## src/rtl/bcd_counter.sv

```systemverilog
// Cascadable multi-digit BCD up counter with enable, synchronous clear, parallel load and carry.
// Define BCD_COUNTER_SAT_EN to make the counter stop at all 9s instead of wrapping.
module bcd_counter #(
    parameter int DIGITS = 1
) (
    input  logic                  clk,
    input  logic                  reset,
    input  logic                  en,
    input  logic                  clr,
    input  logic                  load,
    input  logic [4*DIGITS-1:0]   d,
    output logic [4*DIGITS-1:0]   q,
    output logic                  tc,
    output logic                  carry
);

    localparam int W = 4 * DIGITS;

    logic [W-1:0] r_q;
    logic         r_carry;
    logic [W-1:0] w_q_inc;
    logic [W-1:0] w_d_clean;
    logic         w_all_nines;

    // Digit k steps only when every lower digit is 9; the running AND doubles as the all-9s flag.
    always_comb begin
        logic       v_ripple;
        logic [3:0] v_digit;
        // NOTE: every output of this block is given a value before any branch, so no latch can form.
        v_ripple  = 1'b1;
        v_digit   = '0;
        w_q_inc   = '0;
        w_d_clean = '0;
        for (int k = 0; k < DIGITS; k++) begin
            v_digit = r_q[4*k +: 4];
            if (v_ripple) begin
                w_q_inc[4*k +: 4] = (v_digit == 4'd9) ? 4'd0 : v_digit + 4'd1;
            end else begin
                w_q_inc[4*k +: 4] = v_digit;
            end
            v_ripple = v_ripple && (v_digit == 4'd9);
            w_d_clean[4*k +: 4] = (d[4*k +: 4] > 4'd9) ? 4'd0 : d[4*k +: 4];
        end
        w_all_nines = v_ripple;
    end

    // NOTE: state uses non-blocking assignments so every register samples pre-edge values.
    always_ff @(posedge clk or negedge reset) begin
        if (!reset) begin
            r_q     <= '0;
            r_carry <= 1'b0;
        end else if (clr) begin
            r_q     <= '0;
            r_carry <= 1'b0;
        end else if (load) begin
            r_q     <= w_d_clean;
            r_carry <= 1'b0;
        end else if (en) begin
`ifdef BCD_COUNTER_SAT_EN
            if (!w_all_nines) begin
                r_q <= w_q_inc;
            end
            r_carry <= 1'b0;
`else
            r_q     <= w_q_inc;
            r_carry <= w_all_nines;
`endif
        end else begin
            r_carry <= 1'b0;
        end
    end

    assign q     = r_q;
    assign carry = r_carry;
    assign tc    = reset & en & w_all_nines;

endmodule

```

## config.mk

```make
export PLATFORM = asap7
export DESIGN_NAME = bcd_counter
export DESIGN_NICKNAME = d
export VERILOG_FILES = /design/src/rtl/bcd_counter.sv
export SDC_FILE = /design/constraint.sdc
export NUM_CORES = 1
export LEC_CHECK = 0
export ABC_CLOCK_PERIOD_IN_PS = 207
export BUFFER_PORTS_ARGS = -buffer_cell BUFx3_ASAP7_75t_R
export CORE_AREA = 1 1 5.1 5.3
export CORNER = TC
export DETAILED_ROUTE_END_ITERATION = 16
export DIE_AREA = 0 0 6.1 6.3
export SETUP_SLACK_MARGIN = 50.0
export SYNTH_ARGS = -nofsm -noshare
export SYNTH_HDL_FRONTEND = slang
export SYNTH_SLANG_ARGS = --single-unit
export TNS_END_PERCENT = 20
```

## constraint.sdc

```tcl
# times in ps, capacitances in fF
create_clock -name clk -period 207 [get_ports clk]
set_input_delay 41.4 -clock clk [delete_from_list [all_inputs] [get_ports clk]]
set_output_delay 41.4 -clock clk [all_outputs]
set_load 0.5 [all_outputs]
```

==> run_results.csv, run 1 <==
group,metric,value,unit
status,outcome,"finished with violations",
status,violations,"negative setup slack",
yosys,syn_area,5.47,sq um
setup_path,worst_setup_path_end_kind,"primary output",
placed_design,routabilityCongestion,0.464,
finish,nFillCells,104,
setup_path,timing.critical_path.fanout_max,2,
sta,timing.max_slew.rel_slack,0.855,
placed_design,numPortBuffers,14,
finish,num-nets-final,85,
global_routing,grt_max_degree,8,
clock_tree,clock_tree.root_cell,"BUFx2_ASAP7_75t_R",
floorplanning,design.die.area,38.4,sq um
power,power-per-cell-area,9180,nW/um^2
finish,fin_util,0.550,
drt,via_count,527,
sta,worst-slew-pin-transition,46.4,ps
drt,route.final.wire_length,121,microns
clock_tree,cts.sinks,5,
drt,drtAntennaViolNets,0,
drt,wl_m3,61,microns
global_routing,grt.total_usage,0.0431,
global_routing,grt.overflow.total,0,
yosys,ys_seq_elements,5,
clock_tree,cts_tree,"built",
yosys,synthAdderAreaFrac,0,
floorplanning,start_util,0.333,
setup_path,timing.reg2reg.worst_path_depth,5,
yosys,ys_seq_area_frac,0.347,
setup_path,crit_path_start,"q[0]",
floorplanning,core_area,16.4,sq um
floorplanning,dieHeight,6.30,microns
drt,via_per_inst,5.02,
clock_tree,clk-insertion-delay-late,35,ps
finish,drive_gt1_frac,0.547,
clock_tree,numCtsBuffers,3,
yosys,yosys.area_share.xor_xnor,0.0293,
yosys,synthDominantAreaCellType,"DFFASRHQNx1_ASAP7_75t_R",
setup_path,rr_startpoint,"q[1]",
placed_design,dp_hpwl,96.2,microns
drt,route.detailed.wl_per_inst,1.15,microns
yosys,complex_gate_fraction_of_the_synthesized_area,0.251,
yosys,synth_simple_gate_area_share,0.272,
finish,post-route-cell-area,9.03,sq um
drt,detail_route.wirelength.m2,40,microns
sta,rsz0062_at_grt,"yes",
global_routing,number_of_global_route_vias_before_repair,540,
sta,post-route-worst-setup-slack,-22.3,ps
setup_path,cp.arrival,188,ps
finish,final_cell_count_no_fill,105,
yosys,synth_comb_area_leader,"simple AND/OR/NAND/NOR gates",
sta,finalCritPeriodShare,1.11,
setup_path,timing.critical_path.from_type,"register",
drt,drc,0,
finish,mostFrequentLayoutCell,"BUFx3_ASAP7_75t_R",
floorplanning,die_boundary_width,6.10,microns
power,vdd_ir_drop_max,3120,uV
yosys,post-synth-top-area-fraction,0.347,
yosys,synth.lib_cells_used.distinct,21,
placed_design,post-place-cells,96,
yosys,ys_top_cells_by_area,"DFFASRHQNx1_ASAP7_75t_R 35%, OA211x2_ASAP7_75t_R 8.5%, AO21x1_ASAP7_75t_R 6.4%",
sta,achievable-frequency,4360,MHz
clock_tree,clk_pin_slew,12,ps
setup_path,reg_to_reg_critical_path_endpoint,"q[3]",
sta,fin_setup_tns,-22.3,ps
yosys,synthesis.area_per_instance,0.122,sq um
yosys,synth_cells,45,
drt,dr.pass1.iters,3,
worst_hold_path,timing.hold.worst.class,"input pin to asynchronous set/reset pin",
yosys,ys_warn_count,1,
finish,layout-area-overhead-vs-synth,65.1,%
drt,total_m4_wirelength_after_detailed_routing,15,microns
setup_path,timing_worst_setup_path_type,"register to primary output",
sta,timing.clock.skew,1.98,ps
power,total_leakage_power,0.00753,uW
clock_tree,clk_path_buf_depth,2,
setup_path,worst_ep_required_time,166,ps
setup_path,setup.worst_path.end,"tc",
run,drv_cap,0,
clock_tree,htree_num_levels,1,
power,finalPower,82.9,uW
setup_path,r2r_slack,6,ps
global_routing,grt_first_pass_wirelength,207,microns
sta,finalHoldViolations,0,
drt,violation_count_after_the_first_detailed_route_iteration,7,
finish,most-common-layout-cells,"20 x BUFx3_ASAP7_75t_R, 5 x INVx1_ASAP7_75t_R, 5 x DFFASRHQNx1_ASAP7_75t_R, 5 x TIEHIx1_ASAP7_75t_R, 5 x BUFx2_ASAP7_75t_R",
sta,timing.final.crit_period,229,ps
sta,report.final.slew_viol_count,0,
placed_design,post_dp_cell_area,8.06,sq um
floorplanning,ports,15,
floorplanning,std_cell_rows,15,
finish,antenna_cells_inserted,0,
sta,report.final.setup_viol,1,
finish,regArea,1.90,sq um
finish,multi_input_comb_area,3.25,sq um
[flip-flops by register name, indices dropped and copies added, names as in the netlist]
register	cells
q	4
carry	1
[critical path, cell delays in order (launching register included)]
cell and delay (ps):
DFFASRHQNx1_ASAP7_75t_R 73, INVx5_ASAP7_75t_R 12, AND2x4_ASAP7_75t_R 20, AND5x2_ASAP7_75t_R 31, BUFx3_ASAP7_75t_R 17
[how the worst min path moves through the flow]
stage / from / endpoint / slack [ps]
after global placement: reset / carry / 35
final: reset / q[3] / 15
after CTS: reset / carry / 14
after detailed placement: reset / carry / 35
after global routing: reset / q[3] / 14
after floorplan: reset / carry / 20
[layer usage]
layer / track usage / vias to the layer above / share of wire
M6: 0 / 0 / 0
M7: 0 / - / 0
M1: - / 213 / -
M2: 0.0771 / 281 / 0.33
M3: 0.0846 / 27 / 0.50
M4: 0.0367 / 6 / 0.12
M5: 0.0141 / 0 / 0.033
[stage by stage]
step | hold WS [ps] | setup slack, ps
floorplan | 20.2 | 13.3
global placement | 35.4 | 7.49
detailed placement | 35.4 | 6.96
CTS | 14.4 | -22.5
global route | 14.4 | -28.6
finish | 14.6 | -22.3
[cell usage after synthesis (all sizes together)]
cell and instances:
XNOR2 1, NOR2 2, OAI21 1, AND2 3, AND5 2, AO21 4, AO32 1, TIEHI 1
OA21 2, NAND2 2, OR4 1, AND3 1, DFFASRHQN 5, INV 9, AOI21 1, OA211 4
AND4 1, OR3 4
[power breakdown]
part           leakage [uW]  internal [uW]  switching (uW)
logic               0.00650           17.0            13.3
clock network      0.000273           19.3            11.1
registers          0.000759           20.4            1.69
[timing repair]
action	CTS	global route
hold buffers	1	0
gates resized for setup	1	1
setup buffers	2	2
pin swaps	5	4
setup endpoints to repair	11	11
endpoints found under the hold margin	5	0
[logic make-up (layout without fill, tap and decap cells)]
kind of cell / Yosys count / in the layout
compound gates: 13 / 13
xor+xnor: 1 / 1
flops: 5 / 5
buf+inv: 9 / 35
simple gates: 16 / 16
other cells: 1 / 5
[final cells by class]
| type | count | share of cell area |
|---|---|---|
| Clock buffer | 4 | 0.0323 |
| Multi-Input combinational cell | 30 | 0.360 |
| Tie cell | 5 | 0.0242 |
| Tap cell | 30 | 0.0969 |
| Inverter | 9 | 0.0582 |
| Sequential cell | 5 | 0.210 |
| Timing Repair Buffer | 22 | 0.218 |
(Power assumes the default switching activity.)
==> inputs of run 2 (changes only) <==
--- a/config.mk
+++ b/config.mk
@@ -11,6 +11,7 @@
 export CORNER = TC
 export DETAILED_ROUTE_END_ITERATION = 16
 export DIE_AREA = 0 0 6.1 6.3
+export RECOVER_POWER = 25
 export SETUP_SLACK_MARGIN = 50.0
 export SYNTH_ARGS = -nofsm -noshare
 export SYNTH_HDL_FRONTEND = slang
==> run 2 against run 1 <==
Sequential cell count unchanged. Largest power group unchanged. The flow still finishes with violations (negative setup slack). Sequential power about the same. Total power down 0.14%. Register-to-register slack about the same. Critical path type unchanged.
==> run_results.csv, run 2 (same netlist as run 1, synthesis figures left out) <==
group,metric,value,unit
setup_path,critical-path-max-stage-delay,73,ps
clock_tree,cts.sinks,5,
setup_path,timing_worst_setup_path_type,"register to primary output",
placed_design,numPortBuffers,14,
setup_path,cp.arrival,188,ps
finish,drive_gt1_frac,0.547,
clock_tree,cts_tree,"built",
floorplanning,die_boundary_width,6.10,microns
sta,finalHoldWorstSlack,16.9,ps
drt,drc,0,
global_routing,grt.total_usage,0.0431,
sta,timing.max_slew.rel_slack,0.855,
setup_path,crit_path_start,"q[0]",
run,drv_cap,0,
drt,drtAntennaViolNets,0,
finish,post-route-cell-area,9.01,sq um
sta,rsz0062_at_grt,"yes",
sta,report.final.setup_viol,1,
placed_design,post_dp_cell_area,8.06,sq um
floorplanning,dieHeight,6.30,microns
global_routing,number_of_global_route_vias_before_repair,540,
drt,violation_count_after_the_first_detailed_route_iteration,7,
global_routing,grt_first_pass_wirelength,207,microns
setup_path,cp_cell_sequence,"INVx5 > AND2x4 > AND5x2 > BUFx3",
drt,via_count,527,
clock_tree,clk-insertion-delay-late,35,ps
finish,antenna_cells_inserted,0,
global_routing,grt_max_degree,8,
finish,nFillCells,104,
floorplanning,design.die.area,38.4,sq um
setup_path,timing.critical_path.from_type,"register",
sta,post-route-worst-setup-slack,-22.3,ps
floorplanning,ports,15,
setup_path,r2r_slack,6,ps
worst_hold_path,timing.hold.worst.class,"input pin to asynchronous set/reset pin",
drt,route.final.wire_length,121,microns
power,total_leakage_power,0.00750,uW
finish,mostFrequentLayoutCell,"BUFx3_ASAP7_75t_R",
clock_tree,numCtsBuffers,3,
setup_path,setup.worst_path.end,"tc",
placed_design,routabilityCongestion,0.464,
sta,achievable-frequency,4360,MHz
setup_path,rr_startpoint,"q[1]",
finish,multi_input_comb_area,3.25,sq um
power,vdd_ir_drop_max,3100,uV
clock_tree,clock_tree.root_cell,"BUFx2_ASAP7_75t_R",
power,power-per-cell-area,9180,nW/um^2
drt,dr.pass1.iters,3,
setup_path,reg_to_reg_critical_path_endpoint,"q[3]",
setup_path,slowest_stage,"DFFASRHQNx1_ASAP7_75t_R",
sta,worst-slew-pin-transition,46.4,ps
floorplanning,core_area,16.4,sq um
finish,most-common-layout-cells,"19 x BUFx3_ASAP7_75t_R, 6 x BUFx2_ASAP7_75t_R, 5 x INVx1_ASAP7_75t_R, 5 x DFFASRHQNx1_ASAP7_75t_R, 5 x TIEHIx1_ASAP7_75t_R",
setup_path,timing.reg2reg.worst_path_depth,5,
setup_path,worst_setup_path_end_kind,"primary output",
sta,finalCritPeriodShare,1.11,
clock_tree,clk_path_buf_depth,2,
global_routing,grt.overflow.total,0,
status,violations,"negative setup slack",
setup_path,worst_ep_required_time,166,ps
clock_tree,clk_pin_slew,12,ps
drt,route.detailed.wl_per_inst,1.15,microns
sta,report.final.slew_viol_count,0,
finish,largest_register_ffs,4,
sta,fin_setup_tns,-22.3,ps
sta,timing.final.crit_period,229,ps
finish,num-nets-final,85,
sta,timing.clock.skew,1.98,ps
setup_path,timing.critical_path.fanout_max,2,
drt,via_per_inst,5.02,
floorplanning,std_cell_rows,15,
finish,regArea,1.90,sq um
clock_tree,htree_num_levels,1,
status,outcome,"finished with violations",
power,finalPower,82.7,uW
finish,final_cell_count_no_fill,105,
finish,layout-area-overhead-vs-synth,64.8,%
sta,finalHoldViolations,0,
floorplanning,start_util,0.333,
placed_design,post-place-cells,96,
placed_design,dp_hpwl,96.2,microns
==> run 2: layer usage <==
| metal | global-route usage | wire length (microns) | vias up |
|---|---|---|---|
| M7 | 0 | 0 | - |
| M6 | 0 | 0 | 0 |
| M5 | 0.0141 | 4 | 0 |
| M4 | 0.0367 | 15 | 6 |
| M3 | 0.0846 | 61 | 27 |
| M2 | 0.0771 | 40 | 281 |
| M1 | - | - | 213 |
==> run 2: final cells by class <==
type	count	area share
multi-input combinational	30	0.361
tie	5	0.0243
timing repair buffer	22	0.217
clock buffer	4	0.0324
inverter	9	0.0583
tap	30	0.0971
sequential	5	0.210
==> run 2: worst min-delay path by stage <==
stage                     endpoint  slack [ps]  depth (start not counted)
after floorplan              carry          20                          0
after global placement       carry          35                          1
after detailed placement     carry          35                          1
after CTS                    carry          14                          2
after global routing          q[3]          17                          2
final                         q[3]          17                          2
==> run 2: repair_timing <==
action / 4_1_cts / 5_1_grt
hold buffers: 1 / 0
endpoints found under the setup margin: 11 / 11
hold endpoints to repair: 5 / 0
gates resized for setup: 1 / 1
pin swaps: 5 / 4
setup buffers: 2 / 2
==> run 2: report_power, final <==
| group | leakage (uW) | switching (uW) | total, uW | internal (uW) |
|---|---|---|---|---|
| Clock | 0.000273 | 11.1 | 30.4 | 19.3 |
| Combinational | 0.00647 | 13.3 | 30.2 | 16.9 |
| Sequential | 0.000759 | 1.69 | 22.1 | 20.4 |
| Total | 0.00750 | 26.1 | 82.7 | 56.6 |
==> run 2: worst max-delay path, delay by kind of cell (launching register included) <==
kind                   cells  cell delay (ps)
buffers and inverters      2               30
DFF                        1               73
and+or+nand+nor            2               50
==> run 2: through the flow <==
stage	worst slack [ps]	util
after floorplan	13.3	-
after global placement	7.49	0.492
after detailed placement	6.96	0.492
after CTS	-22.5	0.539
after global routing	-28.6	0.549
final	-22.3	0.549
==> inputs of run 3 (changes only) <==
--- a/config.mk
+++ b/config.mk
@@ -13,6 +13,7 @@
 export DIE_AREA = 0 0 6.1 6.3
 export RECOVER_POWER = 25
 export SETUP_SLACK_MARGIN = 50.0
+export SKIP_CTS_REPAIR_TIMING = 1
 export SYNTH_ARGS = -nofsm -noshare
 export SYNTH_HDL_FRONTEND = slang
 export SYNTH_SLANG_ARGS = --single-unit
==> run 3 against run 2 <==
The run still ends with negative setup slack unresolved. Wire length is 3.3% lower. First-iteration DRC count unchanged. Combinational power shrank 5%. Sequential power is 3% higher. Total power decreased by 1.1%. Critical path type unchanged. Highest routed layer unchanged.
==> run_results.csv, run 3 (same netlist as run 1, synthesis figures left out) <==
group,metric,value,unit
finish,num-nets-final,83,
placed_design,post_dp_cell_area,8.06,sq um
sta,fin_setup_tns,-22.9,ps
clock_tree,clock_tree.root_cell,"BUFx2_ASAP7_75t_R",
sta,finalCritPeriodShare,1.11,
power,total_leakage_power,0.00737,uW
global_routing,grt_first_pass_wirelength,189,microns
drt,route.final.wire_length,117,microns
worst_hold_path,timing.hold.worst.class,"input pin to asynchronous set/reset pin",
clock_tree,htree_num_levels,1,
finish,regArea,1.90,sq um
setup_path,rr_startpoint,"q[0]",
finish,final_cell_count_no_fill,103,
finish,largest_register_ffs,4,
setup_path,worst_setup_path_end_kind,"primary output",
drt,drtAntennaViolNets,0,
finish,layout-area-overhead-vs-synth,62.7,%
drt,route.detailed.wl_per_inst,1.14,microns
status,violations,"negative setup slack",
sta,report.final.setup_viol,1,
clock_tree,clk-insertion-delay-late,35,ps
sta,achievable-frequency,4350,MHz
placed_design,post-place-cells,96,
run,drv_cap,0,
drt,detail_route.wirelength.m2,38,microns
setup_path,cp_cell_sequence,"INVx5 > AND2x4 > AND5x2 > BUFx3",
placed_design,routabilityCongestion,0.464,
floorplanning,start_util,0.333,
finish,drive_gt1_frac,0.534,
sta,timing.clock.skew,1.91,ps
finish,post-route-cell-area,8.89,sq um
global_routing,grt.overflow.total,0,
setup_path,reg_to_reg_critical_path_endpoint,"q[1]",
sta,timing.final.crit_period,230,ps
drt,via_per_inst,4.86,
setup_path,cp.arrival,189,ps
floorplanning,die_boundary_width,6.10,microns
placed_design,numPortBuffers,14,
placed_design,dp_hpwl,96.2,microns
power,vdd_ir_drop_max,3110,uV
power,power-per-cell-area,9200,nW/um^2
global_routing,global_route.usage.m3,0.0789,
finish,multi_input_comb_area,3.25,sq um
finish,most-common-layout-cells,"16 x BUFx3_ASAP7_75t_R, 6 x BUFx2_ASAP7_75t_R, 5 x INVx1_ASAP7_75t_R, 5 x DFFASRHQNx1_ASAP7_75t_R, 5 x TIEHIx1_ASAP7_75t_R",
drt,wl_m3,58,microns
sta,finalHoldViolations,0,
finish,nFillCells,104,
setup_path,crit_path_start,"q[0]",
global_routing,number_of_global_route_vias_before_repair,505,
drt,violation_count_after_the_first_detailed_route_iteration,7,
placed_design,pre_cts_slack,6.96,ps
setup_path,timing.reg2reg.worst_path_depth,5,
sta,timing.max_slew.rel_slack,0.799,
sta,post-route-worst-setup-slack,-22.9,ps
finish,antenna_cells_inserted,0,
sta,worst-slew-pin-transition,64.2,ps
floorplanning,dieHeight,6.30,microns
global_routing,gr-usage-m2,0.0668,
drt,total_m4_wirelength_after_detailed_routing,15,microns
floorplanning,std_cell_rows,15,
clock_tree,cts.sinks,5,
floorplanning,design.die.area,38.4,sq um
drt,dr.pass1.iters,3,
clock_tree,numCtsBuffers,3,
floorplanning,ports,15,
setup_path,critical-path-max-stage-delay,73,ps
setup_path,timing.critical_path.fanout_max,2,
global_routing,grt_max_degree,8,
drt,via_count,501,
setup_path,r2r_slack,10,ps
global_routing,busiest_layer_in_global_routing,"M3",
drt,drc,0,
global_routing,grt.total_usage,0.0398,
sta,report.final.slew_viol_count,0,
clock_tree,clk_pin_slew,12,ps
sta,rsz0062_at_grt,"yes",
finish,mostFrequentLayoutCell,"BUFx3_ASAP7_75t_R",
floorplanning,core_area,16.4,sq um
clock_tree,clk_path_buf_depth,2,
setup_path,slowest_stage,"DFFASRHQNx1_ASAP7_75t_R",
setup_path,worst_ep_required_time,166,ps
setup_path,timing.critical_path.from_type,"register",
finish,fin_util,0.542,
global_routing,grt_util_m4,0.0367,
clock_tree,cts_tree,"built",
status,outcome,"finished with violations",
setup_path,timing_worst_setup_path_type,"register to primary output",
[run 3: worst max-delay path by stage]
stage                     endpoint  slack (ps)  cells past startpoint
after CTS                       tc         -32                      4
after floorplan                 tc          13                      3
after global placement          tc           7                      4
after global routing            tc         -29                      4
final                           tc         -23                      4
after detailed placement        tc           7                      4
[run 3: metal layers]
layer / part of all wire / vias up
M7: 0 / -
M6: 0 / 0
M5: 0.034 / 0
M4: 0.13 / 6
M3: 0.50 / 30
M2: 0.32 / 256
M1: - / 209
[run 3: power breakdown]
group	switching [uW]	total (uW)	internal, uW
registers	2.28	22.7	20.4
clock network	11.1	30.3	19.3
logic	12.5	28.8	16.3
total	25.8	81.8	56.0
[run 3: final cells by class]
class                   instances  area share
flip-flops and latches          5       0.213
tie cells                       5      0.0246
multi-input cells              30       0.366
clock buffers                   4      0.0328
well taps                      30      0.0984
inverters                       9      0.0590
repair buffers                 20       0.207
[run 3: worst max-delay path, delay by kind of cell (launching register included)]
| kind | cells | cell delay (ps) |
|---|---|---|
| simple gates | 2 | 51 |
| buf+inv | 2 | 30 |
| flops | 1 | 73 |
[run 3: through the flow]
step	total power [uW]	hold WS, ps
final	81.8	17.1
after detailed placement	49.1	35.4
after CTS	79.9	-4.57
after global placement	49.2	35.4
after floorplan	37.9	20.2
after global routing	85.8	16.5
